File: config.mk
export PLATFORM = ihp-sg13g2
export DESIGN_NAME = product_block_accumulator
export DESIGN_NICKNAME = d
export VERILOG_FILES = /design/src/rtl/product_block_accumulator.sv
export SDC_FILE = /design/constraint.sdc
export NUM_CORES = 1
export LEC_CHECK = 0
export CORE_MARGIN = 20
export CORE_UTILIZATION = 57
export DETAILED_ROUTE_END_ITERATION = 8
export DONT_BUFFER_PORTS = 1
export PLACE_DENSITY = 0.85
export SYNTH_ARGS = -nofsm -noshare
export SYNTH_HDL_FRONTEND = slang
export SYNTH_SLANG_ARGS = --single-unit
File: constraint.sdc
create_clock -name CLK -period 1.7 [get_ports CLK]
set_clock_uncertainty 0.2 [all_clocks]
set_input_delay 0.34 -clock CLK [delete_from_list [all_inputs] [get_ports CLK]]
set_output_delay 0.34 -clock CLK [all_outputs]
set_load 0.02 [all_outputs]
File: src/rtl/product_block_accumulator.sv
// Collects BLOCK_LEN unsigned products per block and presents one registered
// result per block (wrapped sum, sticky overflow, min, max) on a valid/ready port.
module product_block_accumulator #(
  parameter int DATA_W    = 8,
  parameter int ACC_W     = 16,
  parameter int BLOCK_LEN = 4
) (
  input  logic              CLK,
  input  logic              RST_N,
  input  logic              in_valid,
  input  logic [DATA_W-1:0] in_data,
  output logic              in_ready,
  output logic              out_valid,
  input  logic              out_ready,
  output logic [ACC_W-1:0]  out_sum,
  output logic              out_ovf,
  output logic [DATA_W-1:0] out_min,
  output logic [DATA_W-1:0] out_max,
  output logic [7:0]        fill_cnt
);

  localparam logic [7:0] LAST = 8'(BLOCK_LEN - 1);

  logic [ACC_W-1:0]  acc;
  logic              ovf;
  logic [DATA_W-1:0] run_min;
  logic [DATA_W-1:0] run_max;

  logic              in_fire;
  logic              out_fire;
  logic              is_final;
  logic [ACC_W:0]    sum_ext;
  logic              next_ovf;
  logic [DATA_W-1:0] next_min;
  logic [DATA_W-1:0] next_max;

  // A held result only blocks the input when the sink is not taking it now.
  assign in_ready = !out_valid || out_ready;
  assign in_fire  = in_valid && in_ready;
  assign out_fire = out_valid && out_ready;
  assign is_final = (fill_cnt == LAST);

  // The extra top bit of sum_ext is the carry out of the ACC_W-bit accumulator.
  assign sum_ext  = {1'b0, acc} + {{(ACC_W + 1 - DATA_W){1'b0}}, in_data};
  assign next_ovf = ovf | sum_ext[ACC_W];
  assign next_min = (in_data < run_min) ? in_data : run_min;
  assign next_max = (in_data > run_max) ? in_data : run_max;

  always_ff @(posedge CLK) begin
    if (!RST_N) begin
      acc       <= '0;
      ovf       <= 1'b0;
      run_min   <= '1;
      run_max   <= '0;
      fill_cnt  <= 8'd0;
      out_valid <= 1'b0;
      out_sum   <= '0;
      out_ovf   <= 1'b0;
      out_min   <= '0;
      out_max   <= '0;
    end else begin
      if (in_fire && is_final) begin
        out_sum   <= sum_ext[ACC_W-1:0];
        out_ovf   <= next_ovf;
        out_min   <= next_min;
        out_max   <= next_max;
        out_valid <= 1'b1;
        acc       <= '0;
        ovf       <= 1'b0;
        run_min   <= '1;
        run_max   <= '0;
        fill_cnt  <= 8'd0;
      end else begin
        if (in_fire) begin
          acc      <= sum_ext[ACC_W-1:0];
          ovf      <= next_ovf;
          run_min  <= next_min;
          run_max  <= next_max;
          fill_cnt <= fill_cnt + 8'd1;
        end
        // Result data stays put after the sink takes it; only valid drops.
        if (out_fire) begin
          out_valid <= 1'b0;
        end
      end
    end
  end

endmodule

Yosys cells after proc, flatten, opt, wreduce, memory -nomap -nowiden
Index checks and enable logic that the tools add are counted.
{ "word_totals": {"mem_count": 0, "elab_cells": 28, "ff_bits": 75, "inputBits": 12, "mem_bits_ro": 0, "ram_bits": 0, "latch_bits": 0} }
{ "classes": {"n_mul": 0, "n_bitwise": 2, "n_addsub": 2, "div": 0, "reduce_logical": 7, "n_shift": 0, "eq_ne": 1, "mux": 4, "magnitude_cmp": 2} }
{ "op_table": {"columns": ["cell", "n"], "rows": [
  ["16-bit by 8-bit adder with 17-bit output", 1],
  ["8-bit two-way mux", 2],
  ["8-bit by 1-bit adder with 8-bit output, second input constant", 1],
  ["8-bit by 2-bit equality test with 1-bit output, second input constant", 1],
  ["8-bit greater-than comparator", 1],
  ["8-bit < comparator", 1],
  ["1-bit logical AND", 3],
  ["1-bit two-way mux", 2],
  ["2-bit nonzero test", 1],
  ["2-bit OR reduction", 1],
  ["1-bit logical NOT", 1],
  ["1-bit logical OR", 1],
  ["1-bit NOT", 1],
  ["1-bit OR", 1]
]} }

Longest topological paths before layout
Gate-level depths: netlist of run 1.
{ "logic_depth": {"ltp_word": 5, "depth_mapped": 12} }

Least setup slack after synthesis of run 1
Ideal clock, no wire load.
{ "synth_timing": {"path_kind": "input -> register", "from": "input port out_ready", "to": "register out_min[6]", "setup_slack_ps": -92, "n_path_buf": 5, "t_arrival_ps": 1461, "cell_stages": 11, "setup_ps": 131, "path_cell_list": "nand2b_1 > and2_1 > buf_2 > and3_1 > buf_2 > and3_1 > buf_1 > buf_2 > buf_2 > nor2_1 > nor3_1"} }
{ "synth_between": {"elab_chain_cells": 3} }
{ "synth_rtl": {"columns": ["item", "line_no", "text"], "rows": [
  ["from (decl)", "14", "input logic out_ready,"],
  ["1-bit logical OR", "38", "assign in_ready = !out_valid || out_ready;"],
  ["1-bit logical AND", "39", "assign in_fire = in_valid && in_ready;"],
  ["1-bit logical AND", "62", "if (in_fire && is_final) begin"],
  ["to (signal assigned)", "65", "out_min <= next_min;"],
  ["to (decl)", "17", "output logic [DATA_W-1:0] out_min,"]
]} }
Every way passes these cells.
A chain may end at the register's enable or synchronous reset.

Final worst setup path of run 1
{ "layout_timing": {"from": "register acc[0]", "to": "register acc[15]"} }
{ "layout_between": {"elab_chain_cells": 1} }
{ "layout_rtl": {"columns": ["item", "line_no", "text"], "rows": [
  ["from (decl)", "24", "logic [ACC_W-1:0] acc;"],
  ["from (signal assigned)", "75", "acc <= sum_ext[ACC_W-1:0];"],
  ["16-bit by 8-bit adder with 17-bit output", "44", "assign sum_ext = {1'b0, acc} + {{(ACC_W + 1 - DATA_W){1'b0}}, in_data};"]
]} }
Every way passes these cells.

==> impl_metrics.yaml, run 1 <==
final_layout:
  num-nets-final: 651
  final_cell_mix: "tiehi (75), dfrbpq_1 (72), buf_1 (67)"
  layout-drive-gt1-share_pct: 9.19
  final_common_cell: "tiehi"
  fin_util_pct: 69.7
  area_growth_pct: 18.8
  n_antenna_cell: 0
clock_tree:
  cts_tree: "done"
  clock_latency_ps: 340
  htree_levels: 4
  numCtsBuffers: 17
  cts.reportedPaths.clkPinSlew_ps: 30
  cts_max_path_buffers: 2
  cts_sinks: 75
  clk_root_buffer_cell: "buf_4"
outcome:
  status: "complete, but fails checks"
  violations: "fanout limit"
route:
  drtIter0Drc: 255
  vias_per_cell: 6.05
  wl_metal4_mm: 1.14
  firstDrtPassIters: 5
  finalWirelength_mm: 15.9
  ant_nets: 0
  vias: 3885
  drc: 0
  wl_per_cell_um: 24.7
  drt-metal2-wl_mm: 8.04
  metal3_length_mm: 6.69
job:
  drv_cap: 0
timing:
  drv_fanout: 1
  max_freq_ghz: 0.598
  tightest_slew_ps: 224
  slew_headroom_pct: 91.0
  rsz0062_at_grt: "yes"
  drv_slew: 0
  timing.final.crit_period_ps: 1670
  timing_hold_violations_final: 0
  finalSetupViolations: 0
  min_period_over_period_pct: 98.4
global_routing:
  antenna_found_initial: 0
  grt_pass1_wl_mm: 24.3
  grt_overflow: 0
  grt_usage_pct: 8.89
  gr-usage-metal4_pct: 0.456
  busiest_layer: "Metal2"
  grt_pass1_vias: 3706
  grt_max_degree: 23
  metal2_usage_pct: 23.3
  use_metal3_pct: 13.1
synth:
  synth_flop_cell: "dfrbpq_1"
  syn_area_per_cell_um2: 15.7
  yosys_warnings: 1
  ys_types: 33
  synth_top_area_share_pct: 47.6
  synth_seq_cells: 75
  netlist_area_um2: 7730
  synthCells: 492
  yosysSeqAreaShare_pct: 47.6
  ys_top_cells_by_area: "dfrbpq_1 (48%), nor2_1 (6.3%), o21ai_1 (6.0%)"
  yosysTopAreaCell: "dfrbpq_1"
worst_setup_path:
  crit_family: "simple AND/OR/NAND/NOR gates"
  reg2reg_from: "acc[0]$_SDFFE_PP0P_"
  crit_buf_inv: 2
  reg2reg_slack_ps: 30
  r2r-end: "acc[15]$_SDFFE_PP0P_"
  critPathArrivalTime_ps: 1680
  endpoint_kind: "flop"
  crit_required_ps: 1700
  crit_fanout: 6
  crit_chain: "a22oi_1 -> nor4_2 -> or2_1 -> o21ai_1 -> buf_1 -> a21oi_2 -> buf_8 -> nand2_2 -> xor2_1 -> nor2_1"
  max_stage_delay_ps: 210
  crit_cells: 10
  worst-setup-path-type: "flop to flop"
  r2r_cells: 10
  worstSetupStartpointType: "flop"
  cp_slowest_cell: "dfrbpq_2"
min_path:
  hp-class: "primary input to flop"
  worstHoldStart: "in_data[6]"
  min_to: "out_min[6]$_SDFFE_PN0P_"
  min_path_cells: 2
floorplan:
  die_h_um: 156
  initial_core_util_pct: 58.7
  die_area_um2: 24500
  tap_cells: 0
  die_w_um: 156
  coreArea_um2: 13200
  rows: 30
  io_pins: 55
power:
  finalPower_uw: 4180
  ir_drop_mv: 6.07
  powerDensity_nw_per_um2: 456
  p_leak_uw: 0.303
place:
  port_buffers: 0
  hpwl_mm: 11.6
  gp_congestion: 0.490
[what timing repair did]
action                                  in CTS  in global routing
setup buffers                                0                 20
endpoints found under the setup margin       1                 30
cloned                                       0                  0
pin swaps                                    0                 12
hold buffers                                 8                  0
gates resized for setup                      1                 19
endpoints found under the hold margin       28                  0
[cells in the mapped netlist (5+ instances only)]
| cell | number |
|---|---|
| a21o_1 | 10 |
| a21oi_1 | 50 |
| and2_1 | 9 |
| buf_1 | 15 |
| buf_2 | 15 |
| dfrbpq_1 | 75 |
| inv_1 | 20 |
| mux2_1 | 12 |
| nand2_1 | 44 |
| nand2b_1 | 6 |
| nand3_1 | 15 |
| nor2_1 | 67 |
| nor2b_1 | 8 |
| nor3_1 | 16 |
| nor4_1 | 5 |
| o21ai_1 | 51 |
| xnor2_1 | 27 |
| xor2_1 | 14 |
[report_power, final]
part / internal [µW] / switching (µW) / total [µW]
sequential: 2470 / 66.1 / 2540
combinational: 199 / 256 / 456
clock: 718 / 470 / 1190
[state kept, by name, summed over array words and instances (netlist names)]
name       count
acc           16
out_sum       16
fill_cnt       8
out_max        8
out_min        8
run_max        8
run_min        8
out_ovf        1
out_valid      1
ovf            1
[cells by family after synthesis]
family                    count (synthesis)  share of synthesized area (%)
and+or+nand+nor                         183                           19.5
AOI/OAI and AO/OA                       120                           15.0
other                                     1                         0.0939
xor gates and xnor gates                 41                           7.70
buffers and inverters                    59                           7.05
muxes                                    13                           3.08
DFF                                      75                           47.6
[per-stage QoR]
step | setup WS (ps) | setup TNS [ps] | instance area [µm²] | instances | hold WS (ps)
global placement | 41.5 | 0 | 8340 | 588 | 74.1
global route | -47.5 | -151 | 9180 | 642 | 7.89
CTS | 24.4 | 0 | 8890 | 619 | 16.1
floorplan | -52.5 | -282 | 8320 | 566 | 61.6
finish | 26.8 | 0 | 9180 | 642 | 17.8
detailed placement | -57.1 | -400 | 8340 | 589 | 74.7
[worst reg2reg max path: stages, from the launching register on]
cell and delay [ps]:
dfrbpq_2 210, a22oi_1 110, nor4_2 200, or2_1 150
o21ai_1 150, buf_1 110, a21oi_2 70, buf_8 90
nand2_2 50, xor2_1 100, nor2_1 80
[worst max path at each step]
stage	startpoint	endpoint	slack (ps)
CTS	acc[2]$_SDFFE_PP0P_	acc[15]$_SDFFE_PP0P_	20
global placement	in_data[0]	acc[5]$_SDFFE_PP0P_	40
finish	acc[0]$_SDFFE_PP0P_	acc[15]$_SDFFE_PP0P_	30
floorplan	in_data[0]	out_sum[14]$_SDFFE_PN0P_	-50
detailed placement	in_data[5]	acc[15]$_SDFFE_PP0P_	-60
global route	acc[0]$_SDFFE_PP0P_	out_sum[15]$_SDFFE_PN0P_	-50
[per-layer routing]
layer / vias to the layer above / part of all wire, %
Metal1: 1926 / -
Metal2: 1770 / 51
Metal3: 189 / 42
Metal4: 0 / 7.2
Metal5: - / 0
[layout make-up]
cell class / instances / area (µm²)
fill: 617 / 4000
clock buffer: 17 / 392
timing repair buffer: 92 / 831
sequential: 75 / 3680
tie: 75 / 544
clock inverter: 5 / 27.2
inverter: 21 / 118
multi-input combinational: 357 / 3580
Power figures use the tool's default switching activity.
==> inputs of run 2 (changes only) <==
- REMOVE_ABC_BUFFERS: default -> 1
==> run 2 against run 1 <==
The flow still finishes with violations (fanout limit). Non-clock buffer count down 18. Sequential share of layout area up 1.0 points. Critical path depth unchanged. Count of clock-buffer cells in the layout unchanged. Via count down 6.5%. First-iteration DRC count up 16%. Core utilization down 1.8 points. Critical endpoint is now out_sum[15]$_SDFFE_PN0P_. Sequential cell count unchanged. Largest cell class unchanged. Maximum frequency up 4.2%. Clock power about the same. Power down 1.0%. Combinational power down 5.5%.
==> impl_metrics.yaml, run 2 (same netlist as run 1, synthesis figures left out) <==
outcome:
  status: "complete, but fails checks"
  violations: "fanout limit"
route:
  metal3_length_mm: 6.21
  ant_nets: 0
  drc: 0
  firstDrtPassIters: 4
  wl_metal4_um: 543
  vias_per_cell: 5.82
  drtIter0Drc: 297
  finalWirelength_mm: 14.7
  wl_per_cell_um: 23.6
  drt-metal2-wl_mm: 7.98
  vias: 3633
global_routing:
  grt_usage_pct: 8.36
  grt_pass1_vias: 3553
  grt_pass1_wl_mm: 23.0
  antenna_found_initial: 0
  grt_overflow: 0
  grt_max_degree: 23
timing:
  slew_headroom_pct: 86.6
  finalSetupViolations: 0
  tightest_slew_ps: 336
  timing_hold_violations_final: 0
  min_period_over_period_pct: 94.4
  max_freq_ghz: 0.623
  tns_ps: 0
  setup_ws_ps: 94.4
  timing.final.crit_period_ps: 1610
  drv_fanout: 1
  drv_slew: 0
  fin_hold_ws_ps: 13.2
floorplan:
  die_w_um: 156
  die_area_um2: 24500
  rows: 30
  coreArea_um2: 13200
  die_h_um: 156
  tap_cells: 0
  io_pins: 55
  initial_core_util_pct: 58.7
worst_setup_path:
  crit_required_ps: 1710
  max_stage_delay_ps: 240
  critPathArrivalTime_ps: 1620
  crit_chain: "nor2_1 -> nor3_1 -> a21o_1 -> o21ai_1 -> buf_2 -> a21oi_2 -> buf_1 -> a21oi_1 -> a21o_1 -> a21oi_1"
  crit_fanout: 5
  endpoint_kind: "flop"
  reg2reg_from: "acc[7]$_SDFFE_PP0P_"
  cp_slowest_cell: "dfrbpq_1"
  worstSetupStartpointType: "flop"
  critPathLaunch: "acc[7]$_SDFFE_PP0P_"
  worst-setup-path-type: "flop to flop"
power:
  p_leak_uw: 0.316
  ir_drop_mv: 7.47
  powerDensity_nw_per_um2: 463
final_layout:
  final_cell_mix: "tiehi (75), dfrbpq_1 (73), nor2_1 (66)"
  layoutNonFillerInstCount: 624
  reg.largest.list: "acc (16), out_sum (16)"
  multiInputGateArea_um2: 3520
  num-nets-final: 633
  fill_cells: 620
  final_common_cell: "tiehi"
  fin_area_um2: 8940
  area_growth_pct: 15.8
  layout-drive-gt1-share_pct: 6.89
  register_area_um2: 3680
  n_antenna_cell: 0
place:
  placed_cells: 581
  place_ws_ps: -57.1
  port_buffers: 0
  placed_area_um2: 8270
  hpwl_mm: 11.2
  gp_congestion: 0.505
clock_tree:
  cts_sinks: 75
  cts_max_path_buffers: 2
  cts_tree: "done"
  htree_levels: 4
  cts.reportedPaths.clkPinSlew_ps: 30
  numCtsBuffers: 17
  clock_latency_ps: 340
  clk_root_buffer_cell: "buf_4"
job:
  drv_cap: 0
min_path:
  worstHoldStart: "RST_N"
  hp-class: "primary input to flop"
run 2: changes by cell type in the layout (fill, tap and decap cells not counted), sizes merged:
cell and change:
buf -18
run 2: area by class of cell:
type,count,share of cell area [%]
Clock buffer,17,4.38
Clock inverter,5,0.304
Inverter,21,1.30
Multi-Input combinational cell,357,39.4
Sequential cell,75,41.1
Tie cell,75,6.09
Timing Repair Buffer,74,7.43
run 2: metal layers:
metal | GRT usage, % | up-vias | share of wire, %
Metal1 | - | 1890 | -
Metal2 | 21.8 | 1631 | 54
Metal3 | 12.6 | 110 | 42
Metal4 | 0.114 | 2 | 3.7
Metal5 | 0 | - | 0.054
run 2: critical path, delay by kind of cell, from the launching register on:
family | cells | cell delay (ps)
AOI/OAI and AO/OA | 6 | 550
buffers and inverters | 2 | 220
DFF | 1 | 240
and+or+nand+nor | 2 | 260
run 2: final timing paths:
kind                                   end  slack [ps]  cells after the start
setup / recovery  out_sum[15]$_SDFFE_PN0P_          90                     10
hold / removal     run_max[4]$_SDFFE_PP0P_          10                      2
setup reg to reg  out_sum[15]$_SDFFE_PN0P_          90                     10
hold reg to reg           ovf$_SDFFE_PP0P_         100                      2
run 2: report_power, final:
| group | total [µW] | internal [µW] | switching (µW) |
|---|---|---|---|
| clock network | 1180 | 718 | 463 |
| logic | 431 | 184 | 247 |
| registers | 2530 | 2470 | 55.9 |
run 2: through the flow:
step	util (%)	power (µW)
after floorplan	-	2820
after global placement	62.8	2920
after detailed placement	62.8	2940
after CTS	66.9	4140
after global routing	67.9	4280
final	67.9	4140
run 2: what timing repair did:
item / in CTS / in global routing
pin swaps: 0 / 10
resized for setup: 1 / 7
setup endpoints to repair: 2 / 19
endpoints found under the hold margin: 29 / 1
setup buffers: 0 / 9
hold buffers: 7 / 1
==> inputs of run 3 (changes only) <==
- ABC_AREA: default -> 1
- CORE_UTILIZATION: 57 -> 56
==> run 3 against run 2 <==
The run ends with fanout limit, setup timing unresolved. Sequential power is essentially flat. Clock power is essentially flat. Critical path depth grew 6. Wire length shrank 3.0%. Setup slack lost 220 ps. Area after synthesis shrank 14%. Sequential cell count is the same. Synthesized cell count shrank 13%. Critical path type unchanged. First-iteration DRC count grew 22%.
==> impl_metrics.yaml, run 3 <==
outcome:
  status: "complete, but fails checks"
  violations: "fanout limit, setup timing"
timing:
  rsz0062_at_grt: "yes"
  tightest_slew_ps: 192
  drv_fanout: 1
  timing_hold_violations_final: 0
  setup_ws_ps: -127
  slew_headroom_pct: 92.3
  min_period_over_period_pct: 107
  tns_ps: -635
  drv_slew: 0
  finalSetupViolations: 9
  timing.final.crit_period_ps: 1830
  max_freq_ghz: 0.547
power:
  powerDensity_nw_per_um2: 478
  ir_drop_mv: 5.23
  p_leak_uw: 0.237
route:
  drc: 0
  vias_per_cell: 5.65
  drtIter0Drc: 362
  wl_metal4_mm: 1.08
  firstDrtPassIters: 5
  wl_per_cell_um: 22.6
  finalWirelength_mm: 14.3
  metal3_length_mm: 5.51
  vias: 3564
  drt-metal2-wl_mm: 7.65
  ant_nets: 0
worst_setup_path:
  worstSetupStartpointType: "flop"
  crit_fanout: 3
  critPathArrivalTime_ps: 1840
  worst-setup-path-type: "flop to flop"
  endpoint_kind: "flop"
  crit_required_ps: 1710
  max_stage_delay_ps: 220
  cp_slowest_cell: "dfrbpq_2"
  critPathMostFrequentCell: "nand2_2"
  crit_chain: "nand2_2 -> inv_2 -> a21oi_2 -> nand2_2 -> nand3_1 -> nand2_1 -> nand3_1 -> nand2_1 -> nand2_2 -> nand2_2 -> nand4_1 -> buf_2 -> nor3_2 -> buf_1 -> xnor2_1 -> a21oi_1"
global_routing:
  grt_pass1_vias: 3345
  grt_pass1_wl_mm: 21.9
  antenna_found_initial: 0
  grt_overflow: 0
  grt_max_degree: 17
  grt_usage_pct: 8.91
place:
  place_ws_ps: -191
  placed_area_um2: 7630
  gp_congestion: 0.498
  hpwl_mm: 9.89
  port_buffers: 0
job:
  drv_cap: 0
synth:
  netlist_area_um2: 6660
  synthMostInstantiatedCell: "o21ai_1"
  synth.area.mux_share_pct: 0
  ys_top_cells_by_area: "dfrbpq_1 (55%), o21ai_1 (12%), nand2_1 (7.6%)"
  synth_top_area_share_pct: 55.2
  yosysSeqAreaShare_pct: 55.2
  ys_types: 26
  yosys_warnings: 1
  synth-xor-area-share_pct: 3.05
  synth_compound_area_share_pct: 20.2
  yosys.area_share.simple_pct: 15.4
  yosysTopAreaCell: "dfrbpq_1"
  synthCells: 427
  yosys-top-cells-count: "o21ai_1 (85), dfrbpq_1 (75), nand2_1 (70)"
  synth_comb_area_leader: "compound AO/OA/AOI/OAI gates"
  synth_flop_cell: "dfrbpq_1"
  synth_seq_cells: 75
  syn_area_per_cell_um2: 15.6
final_layout:
  multiInputGateArea_um2: 2590
  register_area_um2: 3690
  final_common_cell: "buf_1"
  reg.largest.list: "acc (16), out_sum (16)"
  area_growth_pct: 29.1
  n_antenna_cell: 0
  num-nets-final: 640
  final_cell_mix: "buf_1 (101), o21ai_1 (85), tiehi (75)"
  fill_cells: 492
  fin_area_um2: 8590
  layout-drive-gt1-share_pct: 10.3
floorplan:
  die_h_um: 149
  die_area_um2: 22200
  rows: 28
  tap_cells: 0
  initial_core_util_pct: 58.0
  io_pins: 55
  coreArea_um2: 11500
  die_w_um: 149
clock_tree:
  cts_tree: "done"
  clock_latency_ps: 330
  cts.reportedPaths.clkPinSlew_ps: 40
  cts_max_path_buffers: 2
  clk_root_buffer_cell: "buf_4"
  numCtsBuffers: 17
  cts_sinks: 75
  htree_levels: 4
min_path:
  hp-class: "primary input to flop"
run 3: cell types whose count changed after synthesis, sizes merged, moves of 9 or more:
cell / previous run / this run
nand2: 44 / 78
buf: 38 / 17
xor2: 14 / 4
nor3: 16 / 7
nor2: 68 / 22
o21ai: 51 / 85
inv: 21 / 50
xnor2: 27 / 10
mux2: 13 / 0
run 3: cell type report:
type	count	share of cell area [%]
inverters	50	3.40
multi-input cells	284	30.2
repair buffers	125	12.3
tie cells	75	6.34
flip-flops and latches	75	42.9
clock buffers	17	4.56
clock inverters	5	0.317
run 3: path summary, 6_finish.rpt:
path                            cells after the start  slack, ps               startpoint                       to
worst max-delay path                               16       -130      acc[1]$_SDFFE_PP0P_     acc[14]$_SDFFE_PP0P_
worst min register to register                      2        110  run_max[7]$_SDFFE_PP0P_  run_max[7]$_SDFFE_PP0P_
worst max register to register                     16       -130      acc[1]$_SDFFE_PP0P_     acc[14]$_SDFFE_PP0P_
worst min-delay path                                3         60               in_data[7]  out_max[7]$_SDFFE_PN0P_
run 3: worst max-delay path: cells and delay by family (launching register included):
kind	cells	cell delay [ps]
flip-flops	1	220
XOR/XNOR	1	120
AO/OA/AOI/OAI	2	130
buffers and inverters	3	270
AND/OR/NAND/NOR	10	770
run 3: cell families after synthesis:
logic type | after synthesis
AOI/OAI and AO/OA | 143
xor gates and xnor gates | 14
buffers and inverters | 67
DFF | 75
other | 1
and+or+nand+nor | 127
run 3: repair_timing:
action                     in CTS  in global routing
setup endpoints to repair       3                 43
hold buffers                    7                  0
resized for setup               4                 21
hold endpoints to repair       14                  0
setup buffers                  44                 11
pin swaps                       0                 11
run 3: report_power, final:
| part | switching, µW | internal [µW] |
|---|---|---|
| Combinational | 245 | 161 |
| Sequential | 47.8 | 2460 |
| Clock | 473 | 718 |
| Total | 766 | 3340 |
run 3: layer usage:
layer	global-route usage [%]	vias to the layer above	share of wire (%)
Metal3	12.3	202	39
Metal2	24.9	1540	54
Metal5	0	-	0.39
Metal4	0.0634	10	7.5
Metal1	-	1812	-
run 3: per-stage QoR:
step	hold slack, ps	power, µW	util [%]	instances
after global routing	33.2	4260	74.8	631
after floorplan	75.5	2740	-	484
after CTS	47.5	4080	74.0	628
after detailed placement	96.4	2850	66.5	555
final	62.6	4110	74.8	631
after global placement	87.3	2830	66.5	555
